<file path="src/rtl/double_to_sig16b_if.sv">
// Request/result bundle for the binary64 to 16-bit sign-magnitude converter.
// master drives the operand and request strobe; slave returns the registered result.
interface double_to_sig16b_if;
  logic        enable;
  logic [63:0] double;
  logic [15:0] sig16b;
  logic        ready;
  logic        busy;
  logic        sat;

  modport master (
    output enable, double,
    input  sig16b, ready, busy, sat
  );

  modport slave (
    input  enable, double,
    output sig16b, ready, busy, sat
  );
endinterface

</file>
<file path="src/rtl/double_to_sig16b.sv">
// Converts an IEEE-754 binary64 operand to a saturating 16-bit sign-magnitude
// integer, truncating toward zero with a serial right shift (1..16 cycle latency).
//
// state | meaning
// IDLE  | waiting for enable; result registers hold the last conversion
// SHIFT | shifting the mantissa down; completes when the counter reaches 0
module double_to_sig16b (
  input  logic             clk_operation,
  input  logic             rst,
  double_to_sig16b_if.slave bus
);

  typedef enum logic {IDLE, SHIFT} state_t;

  state_t      state;
  logic [15:0] shreg;
  logic [3:0]  cnt;
  logic        sign;
  logic        sat_pend;

  logic [10:0] exp_b;
  logic        is_sat;
  logic        is_zero;
  logic [3:0]  n_init;
  logic        unused_frac;

  assign exp_b   = bus.double[62:52];
  assign is_sat  = (exp_b == 11'h7FF) || (exp_b >= 11'd1038);
  assign is_zero = (exp_b < 11'd1023);
  // n = 15 - (E - 1023); since 1023 = 15 mod 16 this reduces to 14 - E[3:0] in 4 bits
  assign n_init  = 4'd14 - exp_b[3:0];
  assign unused_frac = ^bus.double[36:0];

  always_ff @(posedge clk_operation) begin
    if (rst) begin
      state      <= IDLE;
      shreg      <= 16'h0000;
      cnt        <= 4'd0;
      sign       <= 1'b0;
      sat_pend   <= 1'b0;
      bus.sig16b <= 16'h0000;
      bus.ready  <= 1'b0;
      bus.busy   <= 1'b0;
      bus.sat    <= 1'b0;
    end else begin
      case (state)
        IDLE: begin
          bus.ready <= 1'b0;
          bus.sat   <= 1'b0;
          if (bus.enable) begin
            sign     <= bus.double[63];
            bus.busy <= 1'b1;
            state    <= SHIFT;
            // saturate and zero reuse the SHIFT completion path with a zero count
            if (is_sat) begin
              shreg    <= 16'h7FFF;
              cnt      <= 4'd0;
              sat_pend <= 1'b1;
            end else if (is_zero) begin
              shreg    <= 16'h0000;
              cnt      <= 4'd0;
              sat_pend <= 1'b0;
            end else begin
              shreg    <= {1'b1, bus.double[51:37]};
              cnt      <= n_init;
              sat_pend <= 1'b0;
            end
          end
        end
        SHIFT: begin
          if (cnt != 4'd0) begin
            shreg <= {1'b0, shreg[15:1]};
            cnt   <= cnt - 4'd1;
          end else begin
            bus.sig16b <= {sign & (|shreg[14:0]), shreg[14:0]};
            bus.ready  <= 1'b1;
            bus.sat    <= sat_pend;
            bus.busy   <= 1'b0;
            state      <= IDLE;
          end
        end
        default: state <= IDLE;
      endcase
    end
  end

endmodule

</file>
<file path="src/flat_wrapper.sv">
// flat-port wrapper written by rule: the top's interface ports become plain ports
module double_to_sig16b_flat 
  (clk_operation, rst, bus_enable, bus_double, bus_sig16b, bus_ready, bus_busy, bus_sat);
  double_to_sig16b_if bus_i ();
  input  logic clk_operation;
  input  logic rst;
  input wire logic [$bits(bus_i.enable)-1:0] bus_enable;
  input wire logic [$bits(bus_i.double)-1:0] bus_double;
  output wire logic [$bits(bus_i.sig16b)-1:0] bus_sig16b;
  output wire logic [$bits(bus_i.ready)-1:0] bus_ready;
  output wire logic [$bits(bus_i.busy)-1:0] bus_busy;
  output wire logic [$bits(bus_i.sat)-1:0] bus_sat;
  assign bus_i.enable = bus_enable;
  assign bus_i.double = bus_double;
  assign bus_sig16b = bus_i.sig16b;
  assign bus_ready = bus_i.ready;
  assign bus_busy = bus_i.busy;
  assign bus_sat = bus_i.sat;
  double_to_sig16b u_core (.clk_operation(clk_operation), .rst(rst), .bus(bus_i));
endmodule
</file>
<file path="config.mk">
export PLATFORM = ihp-sg13g2
export DESIGN_NAME = double_to_sig16b_flat
export DESIGN_NICKNAME = d
export VERILOG_FILES = /design/src/rtl/double_to_sig16b_if.sv /design/src/rtl/double_to_sig16b.sv /design/src/flat_wrapper.sv
export SDC_FILE = /design/constraint.sdc
export NUM_CORES = 1
export LEC_CHECK = 0
export CAP_MARGIN = 40
export CORE_MARGIN = 22
export CORE_UTILIZATION = 60
export DETAILED_ROUTE_END_ITERATION = 10
export DONT_BUFFER_PORTS = 1
export GPL_TIMING_DRIVEN = 0
export HOLD_SLACK_MARGIN = 0.1
export PLACE_DENSITY = 0.79
export SLEW_MARGIN = 20
export SYNTH_ARGS = -nofsm -noshare
export SYNTH_HDL_FRONTEND = slang
export SYNTH_SLANG_ARGS = --single-unit
</file>
<file path="constraint.sdc">
create_clock -name clk_operation -period 1.42 [get_ports clk_operation]
set_clock_uncertainty 0.15 [all_clocks]
set_input_delay 0.071 -clock clk_operation [delete_from_list [all_inputs] [get_ports clk_operation]]
set_output_delay 0.071 -clock clk_operation [all_outputs]
set_load 0.05 [all_outputs]
</file>
==> flow_metrics.env, run 1 <==
export IMPL_wire_per_inst_um=26.4
export IMPL_crit_top_cell="buf_2"
export IMPL_fin_nets=408
export IMPL_first_pass_iters=4
export IMPL_cts_tree="done"
export IMPL_grt_overflow=0
export IMPL_max_stage_delay_ps=370
export IMPL_synth_seq_cells=42
export IMPL_finalMaxSlewViolations=0
export IMPL_crit_slowest_cell="dlygate4sd3_1"
export IMPL_synth_top_area_frac=0.525
export IMPL_drtIter0Drc=181
export IMPL_gr_usage_all_layers=0.0818
export IMPL_synth_ff_type="dfrbpq_1"
export IMPL_setup_slack_ps=62.7
export IMPL_power_leakage_uw=0.117
export IMPL_power_density_mw_per_mm2=550
export IMPL_num_io_pins=86
export IMPL_ys_types=28
export IMPL_fmaxAchievable_ghz=0.737
export IMPL_final_util=0.788
export IMPL_hpwl_mm=6.40
export IMPL_synth_cells=241
export IMPL_ys_warnings_count=1
export IMPL_via_per_inst=5.89
export IMPL_routabilityCongestion=0.532
export IMPL_post_route_min_period_ps=1360
export IMPL_grt_setup_unrepaired="no"
export IMPL_seq_area_frac_synth=0.525
export IMPL_clkLatencyLatePin_ps=220
export IMPL_rows=21
export IMPL_relSlewSlack=0.899
export IMPL_drive_gt1_frac=0.110
export IMPL_fp_dieArea_mm2=0.0156
export IMPL_wl_mm=9.12
export IMPL_synthToLayoutAreaGrowth_pct=28.8
export IMPL_fillers=269
export IMPL_worst_pin_slew_ps=253
export IMPL_die_y_um=125
export IMPL_dieWidth_um=125
export IMPL_numCtsBuffers=9
export IMPL_start_util=0.612
export IMPL_critPathKind="primary input to register"
export IMPL_pre_cts_ws_ps=-193
export IMPL_cp_start_kind="primary input"
export IMPL_yosysTopAreaCell="dfrbpq_1"
export IMPL_vias=2033
export IMPL_grt_antenna_before_repair=0
export IMPL_hold_viol=0
export IMPL_antenna_cells=0
export IMPL_setup_viol=0
export IMPL_synth_most_common_cell="dfrbpq_1"
export IMPL_cts_max_path_buffers=2
export IMPL_syn_area_mm2=0.00392
export IMPL_grt_max_degree=9
export IMPL_route_metal4_wl_um=568
export IMPL_cp_required_ps=1350
export IMPL_core_area_mm2=0.00640
export IMPL_drc=0
export IMPL_peakVddDrop_mv=4.25
export IMPL_finalPower_uw=2770
export IMPL_crit_arrival_ps=1290
export IMPL_nWellTaps=0
export IMPL_hp_class="primary input to register"
export IMPL_cp_max_fo=8
export IMPL_syn_area_per_cell_um2=16.3
export IMPL_ys_top_cells_by_count="42 x dfrbpq_1, 41 x nand2_1, 34 x a21oi_1"
export IMPL_root_buffer="buf_4"
export IMPL_drt_metal2_wl_mm=4.77
export IMPL_crit_chain="dlygate4sd3_1, nand3_1, or3_1, a21oi_2, buf_2, buf_2, o21ai_1, a221oi_1"
export IMPL_ant_nets=0
export IMPL_io_buffers=0
export IMPL_wl_metal3_mm=3.78
export IMPL_fanout_violations=0
export IMPL_crit_path_end_kind="register"
export IMPL_htree_levels=3
export IMPL_grt_pass1_wl_mm=14.0
export IMPL_drv_cap=0
export IMPL_clkTransAtPathRegs_ps=40
export IMPL_outcome="complete, no violations"
export IMPL_grt_pass1_vias=2053
export IMPL_post_route_period_util=0.956
export IMPL_synth_area_leaders="dfrbpq_1 53%, a21oi_1 7.9%, nand2_1 7.6%"
export IMPL_cts_num_sinks=42
[layer usage]
layer,vias up,global-route usage,share of wire
Metal1,1039,-,-
Metal2,912,0.210,0.52
Metal3,82,0.124,0.41
Metal4,0,0.00426,0.062
Metal5,-,0,0
[layout make-up]
type,instances,area [µm²],share of cell area
Sequential cell,42,2060,0.408
Tie cell,42,305,0.0604
Timing Repair Buffer,48,648,0.128
Clock inverter,6,32.7,0.00647
Buffer,17,209,0.0414
Inverter,21,114,0.0227
Clock buffer,9,131,0.0259
Multi-Input combinational cell,160,1550,0.306
[final timing paths]
kind / from / end / slack (ps) / depth (start not counted)
setup reg to reg: u_core.cnt[3] / u_core.shreg[11] / 70 / 7
setup / recovery: bus_double[56] / u_core.shreg[4] / 60 / 8
hold / removal: bus_double[52] / u_core.shreg[6] / 110 / 6
hold reg to reg: u_core.sat_pend / u_core.bus.sat / 150 / 2
[state kept, by name, summed over array words and instances, names as in the netlist]
register and cells:
u_core.bus.ready 1, u_core.shreg 16, u_core.bus.busy 1, u_core.cnt 4, u_core.sign 1, u_core.sat_pend 1, u_core.bus.sat 1, u_core.state 1
u_core.bus.sig16b 16
[metrics by stage]
stage                     setup TNS [ps]  instance area (µm²)  hold WS (ps)  cells
after global routing                   0                 5040           101    345
after floorplan                        0                 4210          26.8    282
after global placement             -36.6                 4210          32.4    282
after detailed placement           -3370                 4320          41.5    296
after CTS                              0                 4940           101    340
final                                  0                 5040           110    345
[worst max-delay path: cells and delay by family]
family,cells,cell delay (ps)
AOI/OAI and AO/OA,3,310
buffers and inverters,3,630
and+or+nand+nor,2,280
[report_power, final]
group / switching (µW) / internal [µW]
logic: 223 / 200
registers: 101 / 1720
clock network: 278 / 246
total: 602 / 2170
[cell families after synthesis]
logic type	share of synthesized area
compound gates	0.206
xor+xnor	0.0148
buf+inv	0.0811
flops	0.525
other cells	0.00185
simple gates	0.171
[cells in the final DEF (no fill, tap or decap), drive strengths merged, types with 6 or more instances in the layout]
cell type	Yosys	final
dfrbpq	42	42
inv	21	27
nor2	8	8
nand2	43	43
o21ai	21	21
tiehi	1	42
nand4	6	6
nand3	6	6
buf	17	44
dlygate4sd3	0	29
a221oi	17	17
a21oi	35	35
[what timing repair did]
| item | 4_1_cts | 5_1_grt |
|---|---|---|
| cloned | 0 | 0 |
| hold buffers | 27 | 3 |
| gates resized for setup | 4 | 13 |
| pin swaps | 1 | 5 |
| setup buffers | 2 | 2 |
| hold endpoints to repair | 28 | 3 |
| endpoints found under the setup margin | 26 | 21 |
(Power assumes the default switching activity.)
==> inputs of run 2 (changes only) <==
==> constraint.sdc (replaced) <==
create_clock -name clk_operation -period 1.3 [get_ports clk_operation]
set_clock_uncertainty 0.15 [all_clocks]
set_input_delay 0.065 -clock clk_operation [delete_from_list [all_inputs] [get_ports clk_operation]]
set_output_delay 0.065 -clock clk_operation [all_outputs]
set_load 0.05 [all_outputs]
==> flow_metrics.env, run 2 (same netlist as run 1, synthesis figures left out) <==
export IMPL_outcome="complete, no violations"
export IMPL_gr_usage_all_layers=0.0809
export IMPL_nWellTaps=0
export IMPL_clkTransAtPathRegs_ps=50
export IMPL_grt_setup_unrepaired="yes"
export IMPL_routabilityCongestion=0.532
export IMPL_crit_slowest_cell="dlygate4sd3_1"
export IMPL_place_inst=296
export IMPL_grt_max_degree=9
export IMPL_cts_max_path_buffers=2
export IMPL_relSlewSlack=0.900
export IMPL_die_y_um=125
export IMPL_top_usage_layer="Metal2"
export IMPL_peakVddDrop_mv=5.17
export IMPL_cp_start_kind="primary input"
export IMPL_grt_use_metal2=0.208
export IMPL_instances_no_fill=346
export IMPL_core_area_mm2=0.00640
export IMPL_cts_tree="done"
export IMPL_wire_per_inst_um=26.2
export IMPL_cp_required_ps=1220
export IMPL_grt_pass1_vias=2042
export IMPL_num_io_pins=86
export IMPL_layout_common_cells="42 x tiehi, 40 x nand2_1, 37 x dfrbpq_1, 32 x a21oi_1, 27 x inv_1"
export IMPL_dieWidth_um=125
export IMPL_htree_levels=3
export IMPL_grt_util_metal4=0.00334
export IMPL_synthToLayoutAreaGrowth_pct=31.3
export IMPL_via_per_inst=5.86
export IMPL_ant_nets=0
export IMPL_power_density_mw_per_mm2=600
export IMPL_grt_antenna_before_repair=0
export IMPL_numCtsBuffers=9
export IMPL_grt_overflow=0
export IMPL_hpwl_mm=6.40
export IMPL_top_regs="u_core.bus.sig16b (16), u_core.shreg (16), u_core.cnt (4)"
export IMPL_root_buffer="buf_4"
export IMPL_fmaxAchievable_ghz=0.792
export IMPL_drtIter0Drc=135
export IMPL_rows=21
export IMPL_setup_viol=0
export IMPL_io_buffers=0
export IMPL_fillers=256
export IMPL_grt_use_metal3=0.123
export IMPL_crit_arrival_ps=1190
export IMPL_post_route_period_util=0.971
export IMPL_crit_path_end_kind="register"
export IMPL_drive_gt1_frac=0.136
export IMPL_max_stage_delay_ps=400
export IMPL_wl_metal3_mm=3.79
export IMPL_power_leakage_uw=0.115
export IMPL_layout_commonest_cell="tiehi"
export IMPL_critPathKind="primary input to register"
export IMPL_grt_pass1_wl_mm=13.8
export IMPL_worst_pin_slew_ps=250
export IMPL_cp_max_fo=8
export IMPL_seqCellArea_mm2=0.00207
export IMPL_post_route_min_period_ps=1260
export IMPL_antenna_cells=0
export IMPL_fp_dieArea_mm2=0.0156
export IMPL_vias=2028
export IMPL_cts_num_sinks=42
export IMPL_final_util=0.803
export IMPL_first_pass_iters=4
export IMPL_drc=0
export IMPL_clkLatencyLatePin_ps=220
export IMPL_holdWs_ps=153
export IMPL_multi_input_area_mm2=0.00155
export IMPL_hp_class="register to register"
export IMPL_route_metal4_wl_um=544
export IMPL_wl_mm=9.07
export IMPL_hold_viol=0
export IMPL_fin_nets=409
export IMPL_finalMaxSlewViolations=0
export IMPL_crit_top_cell="buf_2"
export IMPL_drv_cap=0
export IMPL_drt_metal2_wl_mm=4.70
export IMPL_fanout_violations=0
export IMPL_start_util=0.612
export IMPL_crit_chain="dlygate4sd3_1, nor2_1, a21o_1, buf_8, buf_2, buf_2, a221oi_1"
-- run 2: cell types whose count changed in the layout (fill, tap and decap cells not counted), sizes merged --
cell / change
buf: +7
dlygate4sd2: -1
dlygate4sd3: -5
-- run 2: worst max-delay path, delay by kind of cell --
kind / cells / cell delay (ps)
AOI/OAI and AO/OA: 2 / 330
buffers and inverters: 4 / 700
and+or+nand+nor: 1 / 100
-- run 2: per-layer routing --
layer | vias to the layer above | share of wire
Metal5 | - | 0.0048
Metal4 | 6 | 0.060
Metal3 | 71 | 0.42
Metal2 | 910 | 0.52
Metal1 | 1041 | -
-- run 2: where the power goes --
part	total (µW)	switching, µW	internal, µW
Combinational	520	255	265
Clock	567	299	268
Sequential	2000	114	1890
Total	3090	668	2420
-- run 2: what timing repair did --
action	4_1_cts	5_1_grt
resized for setup	18	17
setup endpoints to repair	32	27
hold buffers	24	0
gates cloned	0	0
setup buffers	8	3
pin swaps	4	12
endpoints found under the hold margin	28	0
-- run 2: cell type report --
class,count,area share
flip-flops and latches,42,0.402
multi-input cells,160,0.302
repair buffers,49,0.136
tie cells,42,0.0593
plain buffers,17,0.0466
clock buffers,9,0.0254
inverters,21,0.0222
clock inverters,6,0.00635
-- run 2: final timing paths --
check | depth (start not counted) | slack, ps | to | start
max | 7 | 40 | u_core.shreg[13] | bus_enable
min | 2 | 150 | u_core.bus.sat | u_core.sat_pend
min reg2reg | 2 | 150 | u_core.bus.sat | u_core.sat_pend
max reg2reg | 6 | 50 | u_core.shreg[13] | u_core.cnt[2]
-- run 2: per-stage QoR --
stage	TNS, ps	total power (µW)	setup WS [ps]	instance area (µm²)
after floorplan	0	2260	70.9	4210
after global placement	-2330	2340	-130	4210
after detailed placement	-6860	2380	-313	4320
after CTS	0	3020	2.23	4980
after global routing	-269	3210	-42.8	5140
final	0	3090	37.1	5140
==> inputs of run 3 (changes only) <==
--- a/config.mk
+++ b/config.mk
@@ -5,7 +5,7 @@
 export SDC_FILE = /design/constraint.sdc
 export NUM_CORES = 1
 export LEC_CHECK = 0
-export CAP_MARGIN = 40
+export CAP_MARGIN = 20
 export CORE_MARGIN = 22
 export CORE_UTILIZATION = 60
 export DETAILED_ROUTE_END_ITERATION = 10
==> constraint.sdc (replaced) <==
create_clock -name clk_operation -period 1.4 [get_ports clk_operation]
set_clock_uncertainty 0.15 [all_clocks]
set_input_delay 0.07 -clock clk_operation [delete_from_list [all_inputs] [get_ports clk_operation]]
set_output_delay 0.07 -clock clk_operation [all_outputs]
set_load 0.05 [all_outputs]
==> flow_metrics.env, run 3 (same netlist as run 1, synthesis figures left out) <==
export IMPL_cp_start_kind="primary input"
export IMPL_crit_slowest_cell="dlygate4sd3_1"
export IMPL_synthToLayoutAreaGrowth_pct=30.3
export IMPL_antenna_cells=0
export IMPL_post_route_min_period_ps=1380
export IMPL_num_io_pins=86
export IMPL_finalPower_uw=2820
export IMPL_worst_pin_slew_ps=254
export IMPL_finalMaxSlewViolations=0
export IMPL_critPathKind="primary input to register"
export IMPL_grt_overflow=0
export IMPL_layout_common_cells="42 x tiehi, 41 x nand2_1, 40 x dfrbpq_1, 33 x a21oi_1, 30 x dlygate4sd3_1"
export IMPL_pre_cts_ws_ps=-213
export IMPL_power_density_mw_per_mm2=553
export IMPL_first_pass_iters=4
export IMPL_cp_required_ps=1330
export IMPL_fmaxAchievable_ghz=0.726
export IMPL_core_area_mm2=0.00640
export IMPL_setup_viol=0
export IMPL_gr_usage_all_layers=0.0820
export IMPL_holdWs_ps=102
export IMPL_fp_dieArea_mm2=0.0156
export IMPL_htree_levels=3
export IMPL_path_buf_inv=3
export IMPL_outcome="complete, no violations"
export IMPL_drc=0
export IMPL_grt_antenna_before_repair=0
export IMPL_max_stage_delay_ps=420
export IMPL_cpLargestDelayFamily="buffers and inverters"
export IMPL_place_area_mm2=0.00432
export IMPL_wl_mm=9.21
export IMPL_crit_path_end_kind="register"
export IMPL_die_y_um=125
export IMPL_hold_viol=0
export IMPL_relSlewSlack=0.899
export IMPL_peakVddDrop_mv=4.28
export IMPL_drv_cap=0
export IMPL_top_regs="u_core.bus.sig16b (16), u_core.shreg (16), u_core.cnt (4)"
export IMPL_wire_per_inst_um=26.1
export IMPL_setup_tns_ps=0
export IMPL_routabilityCongestion=0.532
export IMPL_nWellTaps=0
export IMPL_io_buffers=0
export IMPL_grt_pass1_wl_mm=14.0
export IMPL_start_util=0.612
export IMPL_clkTransAtPathRegs_ps=40
export IMPL_cts_num_sinks=42
export IMPL_fin_nets=416
export IMPL_crit_arrival_ps=1310
export IMPL_ant_nets=0
export IMPL_layout_commonest_cell="tiehi"
export IMPL_clkLatencyLatePin_ps=230
export IMPL_numCtsBuffers=9
export IMPL_design_area_mm2=0.00511
export IMPL_crit_top_cell="buf_2"
export IMPL_dieWidth_um=125
export IMPL_drive_gt1_frac=0.110
export IMPL_crit_chain="nand3_1, dlygate4sd3_1, or3_1, a21oi_2, buf_2, buf_2, o21ai_1, a221oi_1"
export IMPL_grt_setup_unrepaired="yes"
export IMPL_setup_slack_ps=23.3
export IMPL_hpwl_mm=6.40
export IMPL_hp_class="primary input to register"
export IMPL_vias=2073
export IMPL_root_buffer="buf_4"
export IMPL_multi_input_area_mm2=0.00155
export IMPL_rows=21
export IMPL_fanout_violations=0
export IMPL_cts_max_path_buffers=2
export IMPL_post_route_period_util=0.983
export IMPL_fillers=265
export IMPL_via_per_inst=5.87
export IMPL_power_leakage_uw=0.115
export IMPL_grt_max_degree=9
export IMPL_grt_pass1_vias=2041
export IMPL_cts_tree="done"
export IMPL_seqCellArea_mm2=0.00206
export IMPL_drtIter0Drc=177
export IMPL_cp_max_fo=8
run 3: cell types whose count changed in the layout (fill, tap and decap cells not counted), sizes merged:
cell / delta
dlygate4sd3: +6
buf: +1
run 3: final timing paths:
check | slack, ps | cells after the start | from | to
setup / recovery | 20 | 8 | bus_double[53] | u_core.shreg[4]
hold / removal | 100 | 6 | bus_double[61] | u_core.shreg[6]
setup reg to reg | 50 | 7 | u_core.cnt[0] | u_core.shreg[11]
hold reg to reg | 150 | 2 | u_core.sat_pend | u_core.bus.sat
run 3: cell type report:
class                      count  share of cell area
inverter                      21              0.0224
clock buffer                   9              0.0256
timing repair buffer          56               0.139
multi-input combinational    160               0.303
sequential                    42               0.404
clock inverter                 6             0.00640
tie                           42              0.0597
buffer                        17              0.0409
run 3: metal layers:
layer | wire [µm] | track usage
Metal5 | 0 | 0
Metal4 | 488 | 0.00426
Metal3 | 3820 | 0.123
Metal2 | 4900 | 0.212
run 3: repair_timing:
action,CTS,global route
setup endpoints to repair,27,25
gates resized for setup,5,12
pin swaps,1,4
hold endpoints to repair,28,2
hold buffers,28,2
setup buffers,2,10
run 3: metrics by stage:
stage / instances / util
floorplan: 282 / -
global placement: 282 / 0.658
detailed placement: 296 / 0.674
CTS: 341 / 0.775
global route: 353 / 0.798
finish: 353 / 0.798
run 3: worst register-to-register path: cells and delay by family, from the launching register on:
family                 cells  stage delay [ps]
AOI/OAI and AO/OA          3              370
DFF                        1              210
and+or+nand+nor            1              200
buffers and inverters      3              280
run 3: power breakdown:
part,switching [µW],total (µW),internal (µW)
clock network,283,532,249
logic,230,440,210
registers,103,1850,1750
